[config.mk]
export PLATFORM = asap7
export DESIGN_NAME = mac_dot
export DESIGN_NICKNAME = d
export VERILOG_FILES = /design/src/rtl/mac_dot.sv
export SDC_FILE = /design/constraint.sdc
export NUM_CORES = 1
export LEC_CHECK = 0
export BUFFER_PORTS_ARGS = -buffer_cell BUFx2_ASAP7_75t_R
export CAP_MARGIN = 40
export CORE_MARGIN = 2.5
export CORE_UTILIZATION = 54
export CORNER = BC
export CTS_CLUSTER_SIZE = 28
export DETAILED_ROUTE_END_ITERATION = 6
export GPL_ROUTABILITY_DRIVEN = 0
export PLACE_DENSITY = 0.83
export SETUP_SLACK_MARGIN = 40.0
export SYNTH_ARGS = -nofsm -noshare
export SYNTH_HDL_FRONTEND = slang
export SYNTH_SLANG_ARGS = --single-unit
export TNS_END_PERCENT = 10
[constraint.sdc]
# times in ps, capacitances in fF
create_clock -name clk -period 440 [get_ports clk]
set_input_delay 66 -clock clk [delete_from_list [all_inputs] [get_ports clk]]
set_output_delay 66 -clock clk [all_outputs]
set_load 2 [all_outputs]
[src/rtl/mac_dot.sv]
// Pipelined unsigned dot-product MAC: LEN scaled products accumulated, result via valid/ready.
// Optional saturating accumulate with sticky overflow when MAC_SAT_EN is defined.
module mac_dot #(
  parameter int IN_W  = 8,
  parameter int OUT_W = 10,
  parameter int SHIFT = 6,
  parameter int LEN   = 4
) (
  input  logic             clk,
  input  logic             reset,
  input  logic             in_valid,
  output logic             in_ready,
  input  logic [IN_W-1:0]  x1,
  input  logic [IN_W-1:0]  x2,
  output logic [OUT_W-1:0] m,
  output logic [OUT_W-1:0] y,
  output logic             out_valid,
  input  logic             out_ready,
  output logic             ovf
);

  localparam int CW = $clog2(LEN + 1);
  localparam logic [CW-1:0] LEN_C  = CW'(LEN);
  localparam logic [CW-1:0] LAST_C = CW'(LEN - 1);

  typedef enum logic {S_ACCUM = 1'b0, S_DONE = 1'b1} state_t;

  state_t            r_state;
  state_t            w_state_nxt;
  logic [CW-1:0]     r_issued;
  logic [CW-1:0]     r_summed;
  logic              r_pv;
  logic [OUT_W-1:0]  r_m;
  logic [OUT_W-1:0]  r_y;
  logic [OUT_W-1:0]  w_m;
  logic [OUT_W-1:0]  w_y_nxt;
  logic [2*IN_W-1:0] w_prod;
  logic              w_accept;
  logic              w_hs;
  logic              w_last;

  assign w_prod   = {{IN_W{1'b0}}, x1} * {{IN_W{1'b0}}, x2};
  assign w_m      = OUT_W'(w_prod >> SHIFT);
  assign w_accept = in_valid && in_ready;
  assign w_hs     = (r_state == S_DONE) && out_ready;
  assign w_last   = r_pv && (r_summed == LAST_C);

  assign m         = r_m;
  assign y         = r_y;
  assign out_valid = (r_state == S_DONE);

`ifdef MAC_SAT_EN
  logic [OUT_W:0] w_sum;
  logic           w_ovf_hit;
  logic           r_ovf;

  assign w_sum     = {1'b0, r_y} + {1'b0, r_m};
  assign w_ovf_hit = w_sum[OUT_W];
  assign w_y_nxt   = w_ovf_hit ? {OUT_W{1'b1}} : w_sum[OUT_W-1:0];
  assign ovf       = r_ovf;

  always_ff @(posedge clk) begin
    if (!reset) begin
      r_ovf <= 1'b0;
    end else if (w_hs) begin
      r_ovf <= 1'b0;
    end else if (r_pv && w_ovf_hit) begin
      r_ovf <= 1'b1;
    end
  end
`else
  assign w_y_nxt = r_y + r_m;
  assign ovf     = 1'b0;
`endif

  always_ff @(posedge clk) begin
    if (!reset) begin
      r_state <= S_ACCUM;
    end else begin
      r_state <= w_state_nxt;
    end
  end

  always_comb begin
    w_state_nxt = r_state;
    in_ready    = 1'b0;
    case (r_state)
      S_ACCUM: begin
        in_ready = (r_issued < LEN_C);
        if (w_last) w_state_nxt = S_DONE;
      end
      S_DONE: begin
        if (out_ready) w_state_nxt = S_ACCUM;
      end
      default: w_state_nxt = S_ACCUM;
    endcase
  end

  // Accept and handshake are mutually exclusive: in_ready is low in DONE.
  always_ff @(posedge clk) begin
    if (!reset) begin
      r_pv     <= 1'b0;
      r_m      <= '0;
      r_y      <= '0;
      r_issued <= '0;
      r_summed <= '0;
    end else begin
      r_pv <= w_accept;
      if (w_accept) begin
        r_m      <= w_m;
        r_issued <= r_issued + 1'b1;
      end
      if (w_hs) begin
        r_y      <= '0;
        r_issued <= '0;
        r_summed <= '0;
      end else if (r_pv) begin
        r_y      <= w_y_nxt;
        r_summed <= r_summed + 1'b1;
      end
    end
  end

endmodule

==> results of run 1 <==
[metal layers]
metal  global-route usage, %  wire length, um
M2                      10.6              322
M3                      11.4              469
M4                      1.44               62
M5                     0.940               16
M6                         0                0
M7                         0                0
[power groups by stage]
stage / clock (W) / sequential [W] / combinational (W)
floorplan: 0 / 0.000138 / 0.000474
global placement: 0 / 0.000140 / 0.000571
detailed placement: 0 / 0.000141 / 0.000578
CTS: 0.0000443 / 0.000137 / 0.000586
global route: 0.0000463 / 0.000138 / 0.000611
finish: 0.0000440 / 0.000137 / 0.000583
[state kept, by name (all words and copies together), names as in the netlist]
name       cells
m             10
y             10
r_issued       3
r_summed       3
out_valid      1
r_pv           1
[kinds of logic after synthesis]
kind of cell | after synthesis
XOR/XNOR | 43
AND/OR/NAND/NOR | 147
adder cells (fa/ha/maj) | 52
other | 1
flip-flops | 28
AO/OA/AOI/OAI | 61
buffers and inverters | 99
[final cells by class]
type	count	area share [%]
Timing Repair Buffer	89	13.5
Sequential cell	28	13.7
Tap cell	70	3.42
Clock buffer	4	0.563
Tie cell	1	0.0734
Inverter	81	5.94
Multi-Input combinational cell	303	62.8
[timing repair]
item                                    CTS  global route
setup buffers                             2             0
endpoints found under the setup margin    5             8
gates resized for setup                  32             0
pin swaps                                18             0
gates cloned                              0             0
[layout by cell type (no fill, tap or decap), types with 3 or more instances in the layout]
cell type  instances
OAI21x1           11
OA211x2           14
BUFx6f             6
AND2x4             9
DFFHQNx1          28
XNOR2x2           26
AND2x2            60
BUFx4f             7
OR2x2             11
AO21x1             7
AOI21x1            9
OA21x2             8
AND3x1            17
MAJx2             16
OR4x1              3
AOI211x1           3
NOR2x1            12
BUFx3             47
NAND2x1           16
BUFx2             32
FAx1              36
XOR2x2            14
INVx1             81
OR3x1             11
[metrics by stage]
| step | instance area [um^2] | TNS (ps) |
|---|---|---|
| floorplan | 52.0 | -73.2 |
| global placement | 58.2 | -96.2 |
| detailed placement | 58.2 | -143 |
| CTS | 59.6 | 0 |
| global route | 59.6 | 0 |
| finish | 59.6 | 0 |
[path summary, 6_finish.rpt]
path / slack [ps] / startpoint / endpoint / depth (start not counted)
worst min-delay path: 40 / r_issued[2]$_SDFFE_PP0P_ / r_issued[2]$_SDFFE_PP0P_ / 1
worst max-delay path: 23 / x2[3] / m[6]$_SDFFE_PN0P_ / 16
worst min register to register: 40 / r_issued[2]$_SDFFE_PP0P_ / r_issued[2]$_SDFFE_PP0P_ / 1
worst max register to register: 113 / y[0]$_SDFFE_PP0P_ / y[8]$_SDFFE_PP0P_ / 15
[worst max-delay path, delay by kind of cell]
kind / cells / cell delay [ps]
adders and majority gates: 4 / 150
and+or+nand+nor: 5 / 90
AOI/OAI and AO/OA: 2 / 56
buffers and inverters: 4 / 49
xor gates and xnor gates: 1 / 33
==> run summary, run 1 <==
core area -> 90.8 um^2
Post-Syn Area -> 50.5 um^2
Final setup viols -> 0
RSZ-0062 raised after global routing -> yes
Slew HR -> 53.9%
CP Data Arrival Time -> 447 ps
most used cell, CP -> FAx1
first-pass GRT wire length -> 1520 um
Cells after DPL -> 570
post-route ant nets -> 0
post-layout worst setup margin -> 22.7 ps
Post-synth ARST share -> 0%
Hold WS -> 40.3 ps
fin crit share -> 94.9%
critical path endpoint category -> flip-flop
largest fanout on the critical path -> 5
first drt pass iteration count -> 4
Switch Pwr -> 0.000304 W
adder-cell area share of the yosys netlist -> 18.7%
synth cell count leaders -> INVx1 (81), AND2x2 (67), FAx1 (36)
status -> complete, no violations
critical-path cell list -> BUFx12f > AND2x4 > FAx1 > INVx1 > FAx1 > INVx1 > FAx1 > INVx1 > FAx1 > XOR2x2 > NAND2x1 > OR3x2 > OA211x2 > AOI211x1 > OR4x1 > AND4x2
Reg area -> 8.16 um^2
fill cell count -> 459
Hold WC Path Type -> reg2reg
top cells by area, synth -> DFFHQNx1 (16%), FAx1 (15%), AND2x2 (12%)
Finished Core Util -> 65.6%
post-layout minimum cycle time -> 417 ps
initial core utilization -> 55.6%
P_int -> 0.000461 W
row count -> 35
number of library cell types mapped by synthesis -> 40
Leakage Power -> 44.3 nW
Synth Flop Type -> DFFHQNx1
Yosys warning count -> 1
Synth top area share -> 16.2%
fmax -> 2400 MHz
clock transition at the registers of the reported paths -> 34 ps
die width -> 14.7 um
H-tree Lvls -> 1
IO Count -> 43
power after layout -> 0.000764 W
CTS tree -> done
GRT Total Usage -> 5.09%
final WL -> 871 um
TritonCTS Buffers -> 3
CP Class -> in2reg
die area -> 215 um^2
top-count cell post-synth -> INVx1
Fin. Hold Viols -> 0
max-cap violation count -> 0
Final Max Tran Viols -> 0
Max Root-Sink Buffers -> 2
largest area contributor in the netlist -> DFFHQNx1
VDD IR max -> 4.44 mV
number of global-route vias before repair -> 3482
detailed-route via count -> 3491
DRT iter0 DRCs -> 66
Layout area overhead -> 17.9%
drt via density -> 6.06
DP Worst Slack -> -35.4 ps
Antenna diodes -> 0
sequential share of the synthesized area -> 16.2%
WL/cell -> 1.51 um
syn_nets -> 487
largest family of logic cells by synthesized area -> simple AND/OR/NAND/NOR gates
IO buf count -> 41
flops & latches, synth -> 28
Mean Syn Cell Area -> 0.117 um^2
post-synthesis simple-gate area fraction -> 26.3%
worst-margin pin slew -> 148 ps
CTS Root Buffer Type -> BUFx2
Chip Height -> 14.7 um
skew final -> 3.29 ps
area occupied by multi-input gates -> 37.4 um^2
crit-path max cell delay -> 56 ps
switch share -> 39.8%
HPWL Detailed -> 784 um
Compound-Gate Fraction of Synth Area -> 14.5%
xor and xnor area share after synthesis -> 13.7%
Worst-Skew Late Latency -> 38 ps
largest net degree at the start of global routing -> 24
Slowest-stage cell, CP -> FAx1
Clk pwr share -> 5.8%
drt drc -> 0
Mapped Cells -> 431
CP required -> 470 ps
Post-Layout Cell Count -> 576
CTS Sinks -> 28
power per cell area -> 12800 nW/um^2
Comb power frac -> 76.3%
grt ovf -> 0
final net count -> 563
Post-CTS Hold Buffers -> 0
sequential power share -> 17.9%
crit start category -> input pin
share of layout cells above drive strength 1 -> 51.6%
Power figures use the tool's default switching activity.
==> inputs of run 2 (changes only) <==
--- a/config.mk
+++ b/config.mk
@@ -7,12 +7,15 @@
 export LEC_CHECK = 0
 export BUFFER_PORTS_ARGS = -buffer_cell BUFx2_ASAP7_75t_R
 export CAP_MARGIN = 40
+export CELL_PAD_IN_SITES_DETAIL_PLACEMENT = 0
+export CELL_PAD_IN_SITES_GLOBAL_PLACEMENT = 1
 export CORE_MARGIN = 2.5
-export CORE_UTILIZATION = 54
+export CORE_UTILIZATION = 42
 export CORNER = BC
 export CTS_CLUSTER_SIZE = 28
 export DETAILED_ROUTE_END_ITERATION = 6
 export GPL_ROUTABILITY_DRIVEN = 0
+export MAX_ROUTING_LAYER = M5
 export PLACE_DENSITY = 0.83
 export SETUP_SLACK_MARGIN = 40.0
 export SYNTH_ARGS = -nofsm -noshare
==> run 2 against run 1 <==
Against the previous run:
- first-iteration DRC count grew 30%
- critical path type unchanged
- largest cell class unchanged
- combinational power grew 4.6%
- sequential power is essentially flat
==> run summary, run 2 (synthesis results as in run 1) <==
most frequent cells in the layout -> INVx1 (81), BUFx3 (54), AND2x2 (53), FAx1 (36), BUFx2 (30)
grt ovf -> 0 (unchanged)
power per cell area -> 12900 nW/um^2 (+0.87%)
Worst R2R Setup Slack -> 121 ps (+8 ps)
post-route setup TNS -> 0 ps (unchanged)
reg2reg start -> y[0]$_SDFFE_PP0P_
RSZ-0062 raised after global routing -> yes
CP Class -> in2reg
GRT M3 Usage -> 8.57% (-2.8 points)
grt M4 use -> 1.37% (-0.074 points)
final net count -> 574 (+2.0%)
Reg2Reg Capture Point -> y[8]$_SDFFE_PP0P_
GRT Total Usage -> 5.43% (+0.34 points)
M2 Use GR -> 9.46% (-1.1 points)
first-pass GRT wire length -> 1520 um (about the same)
detailed-route via count -> 3443 (-1.4%)
drt via density -> 5.79 (-4.5%)
H-tree Lvls -> 1 (unchanged)
Worst-Skew Late Latency -> 41 ps (+2 ps)
final WL -> 878 um (+0.80%)
CTS Root Buffer Type -> BUFx4
Buf/Inv on CP -> 4 (unchanged)
IO Count -> 43 (unchanged)
post-route ant nets -> 0 (unchanged)
Slowest-stage cell, CP -> FAx1
Worst Hold Launch -> r_issued[2]$_SDFFE_PP0P_
commonest non-fill, non-tap cell in the layout -> INVx1
worst-margin pin slew -> 147 ps (-0.282 ps)
initial core utilization -> 44.0% (-12 points)
crit-path max cell delay -> 41 ps (-15 ps)
DRT iter0 DRCs -> 86 (+30%)
CP top delay family -> compound AO/OA/AOI/OAI gates
core area -> 115 um^2 (+26%)
Layout area overhead -> 22.0%
Worst Hold End -> r_issued[2]$_SDFFE_PP0P_
CTS tree -> done
most used cell, CP -> FAx1
Max Root-Sink Buffers -> 2 (unchanged)
number of global-route vias before repair -> 3452 (-0.86%)
crit start category -> input pin
clock transition at the registers of the reported paths -> 21 ps (-14 ps)
Leakage Power -> 46.5 nW (+5.0%)
worst reg2reg path depth -> 15 (unchanged)
largest net degree at the start of global routing -> 24 (unchanged)
drt drc -> 0 (unchanged)
Antenna diodes -> 0 (unchanged)
die area -> 255 um^2 (+18%)
VDD IR max -> 5.63 mV (+27%)
Post-Layout Cell Count -> 595 (+3.3%)
fin crit share -> 92.5% (-2.4 points)
IO buf count -> 41 (unchanged)
largest fanout on the critical path -> 7 (+2)
max-cap violation count -> 0 (unchanged)
Slew HR -> 54.0% (+0.088 points)
die width -> 16.0 um (+8.8%)
row count -> 39 (+11%)
hold path depth -> 1 (unchanged)
TritonCTS Buffers -> 3 (unchanged)
critical path endpoint category -> flip-flop
status -> complete, no violations
Post-CTS Hold Buffers -> 0 (unchanged)
CP required -> 474 ps (+4 ps)
grt peak-use layer -> M2
Finished Core Util -> 53.7% (-12 points)
share of layout cells above drive strength 1 -> 52.8% (+1.2 points)
CTS Sinks -> 28 (unchanged)
Final setup viols -> 0 (unchanged)
HPWL Detailed -> 785 um (+0.15%)
critical-path cell list -> BUFx4f > BUFx6f > AND2x4 > FAx1 > XOR2x2 > FAx1 > INVx1 > FAx1 > INVx1 > OA211x2 > AOI21x1 > OA211x2 > AO221x2 > AOI211x1 > NAND3x1 > AND4x2
WL/cell -> 1.48 um (-2.4%)
Cells after DPL -> 581 (+1.9%)
first drt pass iteration count -> 4 (unchanged)
Hold WC Path Type -> reg2reg
CP Data Arrival Time -> 440 ps (-7 ps)
Chip Height -> 16.0 um (+8.8%)
Fin. Hold Viols -> 0 (unchanged)
post-layout minimum cycle time -> 407 ps (-10.5 ps)
skew final -> 2.10 ps (-1.19 ps)
fmax -> 2460 MHz (+2.6%)
Final Max Tran Viols -> 0 (unchanged)
[run 2: cell type report]
cell class                 count  area (um^2)
clock buffer                   4        0.423
fill                         588         53.2
inverter                      81         3.54
multi-input combinational    303         37.9
sequential                    28         8.16
tap                           78         2.27
tie                            1       0.0437
timing repair buffer         100         9.33
[run 2: worst max-delay path by stage]
stage	startpoint	endpoint	slack (ps)	depth (start not counted)
final	x1[2]	m[6]$_SDFFE_PN0P_	33	16
after global routing	x1[2]	m[6]$_SDFFE_PN0P_	18	17
after CTS	x1[3]	m[6]$_SDFFE_PN0P_	28	16
after detailed placement	x1[5]	m[6]$_SDFFE_PN0P_	-35	16
after global placement	x1[5]	m[6]$_SDFFE_PN0P_	-29	16
after floorplan	x1[2]	m[6]$_SDFFE_PN0P_	-22	16
[run 2: repair_timing]
action | 4_1_cts | 5_1_grt
resized for setup | 34 | 13
cloned | 0 | 0
setup buffers | 6 | 4
pin swaps | 24 | 27
endpoints found under the setup margin | 5 | 7
[run 2: per-layer routing]
| layer | part of all wire [%] | routed length [um] |
|---|---|---|
| M2 | 41 | 356 |
| M3 | 50 | 439 |
| M4 | 7.5 | 66 |
| M5 | 1.7 | 15 |
| M6 | 0 | 0 |
| M7 | 0 | 0 |
[run 2: power breakdown]
part	total, W	switching [W]	internal (W)
Combinational	0.000610	0.000268	0.000342
Sequential	0.000137	0.0000149	0.000122
Clock	0.0000506	0.0000286	0.0000220
[run 2: worst reg2reg max path, delay by kind of cell (launching register included)]
kind            cells  stage delay (ps)
simple gates        2               37
compound gates      1                9
buf+inv             4               50
fa+ha+maj           7              140
xor+xnor            1               26
flops               1               50
[run 2: stage by stage]
stage                     hold WS (ps)  area, um^2  power (W)  setup slack, ps
after floorplan                   36.7        52.0   0.000612            -21.9
after global placement            37.6        58.7   0.000721            -28.9
after detailed placement          38.3        58.7   0.000726            -35.1
after CTS                         38.7        60.7   0.000785             27.8
after global routing              40.6        61.7   0.000831             18.5
final                             38.3        61.7   0.000798             33.2
==> inputs of run 3 (changes only) <==
--- a/config.mk
+++ b/config.mk
@@ -5,7 +5,7 @@
 export SDC_FILE = /design/constraint.sdc
 export NUM_CORES = 1
 export LEC_CHECK = 0
-export BUFFER_PORTS_ARGS = -buffer_cell BUFx2_ASAP7_75t_R
+export BUFFER_PORTS_ARGS = -buffer_cell BUFx3_ASAP7_75t_R
 export CAP_MARGIN = 40
 export CELL_PAD_IN_SITES_DETAIL_PLACEMENT = 0
 export CELL_PAD_IN_SITES_GLOBAL_PLACEMENT = 1
==> run 3 against run 2 <==
Against the previous run:
- clock skew rose by 0.12 ps
- critical endpoint unchanged
- sequential power barely moved
- wire length fell by 0.91%
- setup slack got worse by 5.2 ps
- hold slack got worse by 0.27 ps
- first-iteration DRC count fell by 20%
- global-route usage barely moved
- count of clock-buffer cells in the layout fell by 1
- non-clock buffer count fell by 10
- highest routed layer unchanged
- core utilization fell by 0.86 points
- maximum frequency fell by 1.3%
- largest cell class unchanged
- critical path depth did not move
==> run summary, run 3 (synthesis results as in run 1) <==
Comb power frac -> 77.0% (+0.5 points)
final net count -> 564 (-1.7%)
CTS tree -> done
core area -> 115 um^2 (unchanged)
Worst R2R Setup Slack -> 116 ps (-5 ps)
drt drc -> 0 (unchanged)
WL M3 -> 435 um (-0.91%)
Final setup viols -> 0 (unchanged)
RSZ-0062 raised after global routing -> yes
CTS Root Buffer Type -> BUFx4
Post-CTS Hold Buffers -> 0 (unchanged)
post-layout minimum cycle time -> 412 ps (+5.16 ps)
die width -> 16.0 um (unchanged)
Final Max Tran Viols -> 0 (unchanged)
Worst-Skew Late Latency -> 41 ps (about the same)
drt via density -> 5.87 (+1.4%)
die area -> 255 um^2 (unchanged)
worst-margin pin slew -> 151 ps (+3.27 ps)
DRT iter0 DRCs -> 69 (-20%)
number of global-route vias before repair -> 3326 (-3.7%)
largest fanout on the critical path -> 7 (unchanged)
M2 wire length -> 357 um (+0.28%)
detailed-route via count -> 3426 (-0.49%)
critical path endpoint category -> flip-flop
Chip Height -> 16.0 um (unchanged)
row count -> 39 (unchanged)
final WL -> 870 um (-0.91%)
CP Data Arrival Time -> 446 ps (+5 ps)
HPWL Detailed -> 788 um (+0.33%)
power per cell area -> 12900 nW/um^2 (-0.10%)
grt ovf -> 0 (unchanged)
Max Root-Sink Buffers -> 2 (unchanged)
Hold WC Path Type -> reg2reg
Antenna diodes -> 0 (unchanged)
power after layout -> 0.000784 W (-1.7%)
TritonCTS Buffers -> 3 (unchanged)
clock transition at the registers of the reported paths -> 20 ps (about the same)
first drt pass iteration count -> 3 (-1)
CP required -> 474 ps (about the same)
largest net degree at the start of global routing -> 24 (unchanged)
max-cap violation count -> 0 (unchanged)
most frequent cells in the layout -> INVx1 (81), BUFx3 (81), AND2x2 (60), FAx1 (36), DFFHQNx1 (28)
IO Count -> 43 (unchanged)
status -> complete, no violations
initial core utilization -> 44.0% (unchanged)
Layout area overhead -> 20.1%
Clk pwr share -> 5.6% (-0.7 points)
VDD IR max -> 6.53 mV (+16%)
fin crit share -> 93.6% (+1.2 points)
fmax -> 2430 MHz (-1.3%)
share of layout cells above drive strength 1 -> 51.8% (-1.0 points)
IO buf count -> 41 (unchanged)
CP Class -> in2reg
post-route ant nets -> 0 (unchanged)
WL/cell -> 1.49 um (+0.96%)
Fin. Hold Viols -> 0 (unchanged)
post-route setup TNS -> 0 ps (unchanged)
sequential power share -> 17.4% (+0.3 points)
Hold WS -> 38.0 ps (-0.275 ps)
crit start category -> input pin
GRT Total Usage -> 5.42% (-0.0086 points)
CTS Sinks -> 28 (unchanged)
routed wl M4 -> 61 um (-7.6%)
fill cell count -> 611 (+3.9%)
Switch Pwr -> 0.000308 W (-1.2%)
H-tree Lvls -> 1 (unchanged)
Slew HR -> 53.0% (-1.0 points)
Leakage Power -> 45.7 nW (-1.7%)
skew final -> 2.22 ps (+0.124 ps)
first-pass GRT wire length -> 1510 um (-0.99%)
P_int -> 0.000476 W (-2.1%)
switch share -> 39.3% (+0.22 points)
==> run 3: changes by cell type in the layout (fill, tap and decap cells not counted), sizes merged <==
cell  delta
BUF     -11
==> run 3: layout make-up <==
type,count,area [um^2],share of cell area [%]
multi-input cells,303,37.5,61.8
repair buffers,90,8.86,14.6
flip-flops and latches,28,8.16,13.5
inverters,81,3.54,5.84
well taps,78,2.27,3.75
clock buffers,3,0.306,0.505
tie cells,1,0.0437,0.0721
==> run 3: power groups by stage <==
stage | registers (W) | logic [W] | clock network [W]
detailed placement | 0.000141 | 0.000594 | 0
global route | 0.000138 | 0.000633 | 0.0000465
global placement | 0.000140 | 0.000589 | 0
finish | 0.000137 | 0.000604 | 0.0000438
CTS | 0.000137 | 0.000596 | 0.0000447
floorplan | 0.000138 | 0.000474 | 0
==> run 3: worst max-delay path, stage by stage <==
cell,delay [ps]
BUFx3,12
BUFx3,16
AND2x2,19
FAx1,43
XOR2x2,33
FAx1,28
INVx1,14
FAx1,41
INVx1,12
OA211x2,28
AOI21x1,8
OA211x2,22
AO221x2,22
AOI211x1,28
NAND3x1,22
AND4x2,27
==> run 3: path summary, 6_finish.rpt <==
kind | start | to | cells past startpoint
max | x2[2] | m[6]$_SDFFE_PN0P_ | 16
min | r_issued[2]$_SDFFE_PP0P_ | r_issued[2]$_SDFFE_PP0P_ | 1
max reg2reg | y[0]$_SDFFE_PP0P_ | y[8]$_SDFFE_PP0P_ | 15
min reg2reg | r_issued[2]$_SDFFE_PP0P_ | r_issued[2]$_SDFFE_PP0P_ | 1
==> run 3: timing repair <==
action                                  CTS  global route
endpoints found under the hold margin     0             0
gates resized for setup                  20             4
pin swaps                                16            15
setup buffers                             0             1
endpoints found under the setup margin    9             9
==> run 3: per-stage QoR <==
step                      worst slack (ps)  std cells  cell area (um^2)  utilization, %
final                                 28.0        584              60.7            52.8
after global routing                  11.6        584              60.7            52.8
after CTS                             27.0        583              60.3            52.5
after detailed placement             -29.3        580              59.2            51.5
after global placement               -26.0        580              59.2            51.5
after floorplan                      -21.9        431              52.0               -
==> run 3: metal layers <==
metal / vias up / share of wire, % / GRT usage (%)
M7: - / 0 / -
M6: 0 / 0 / -
M5: 0 / 1.7 / 0.672
M4: 16 / 7.0 / 1.41
M3: 94 / 50 / 8.54
M2: 1895 / 41 / 9.44
M1: 1421 / - / -
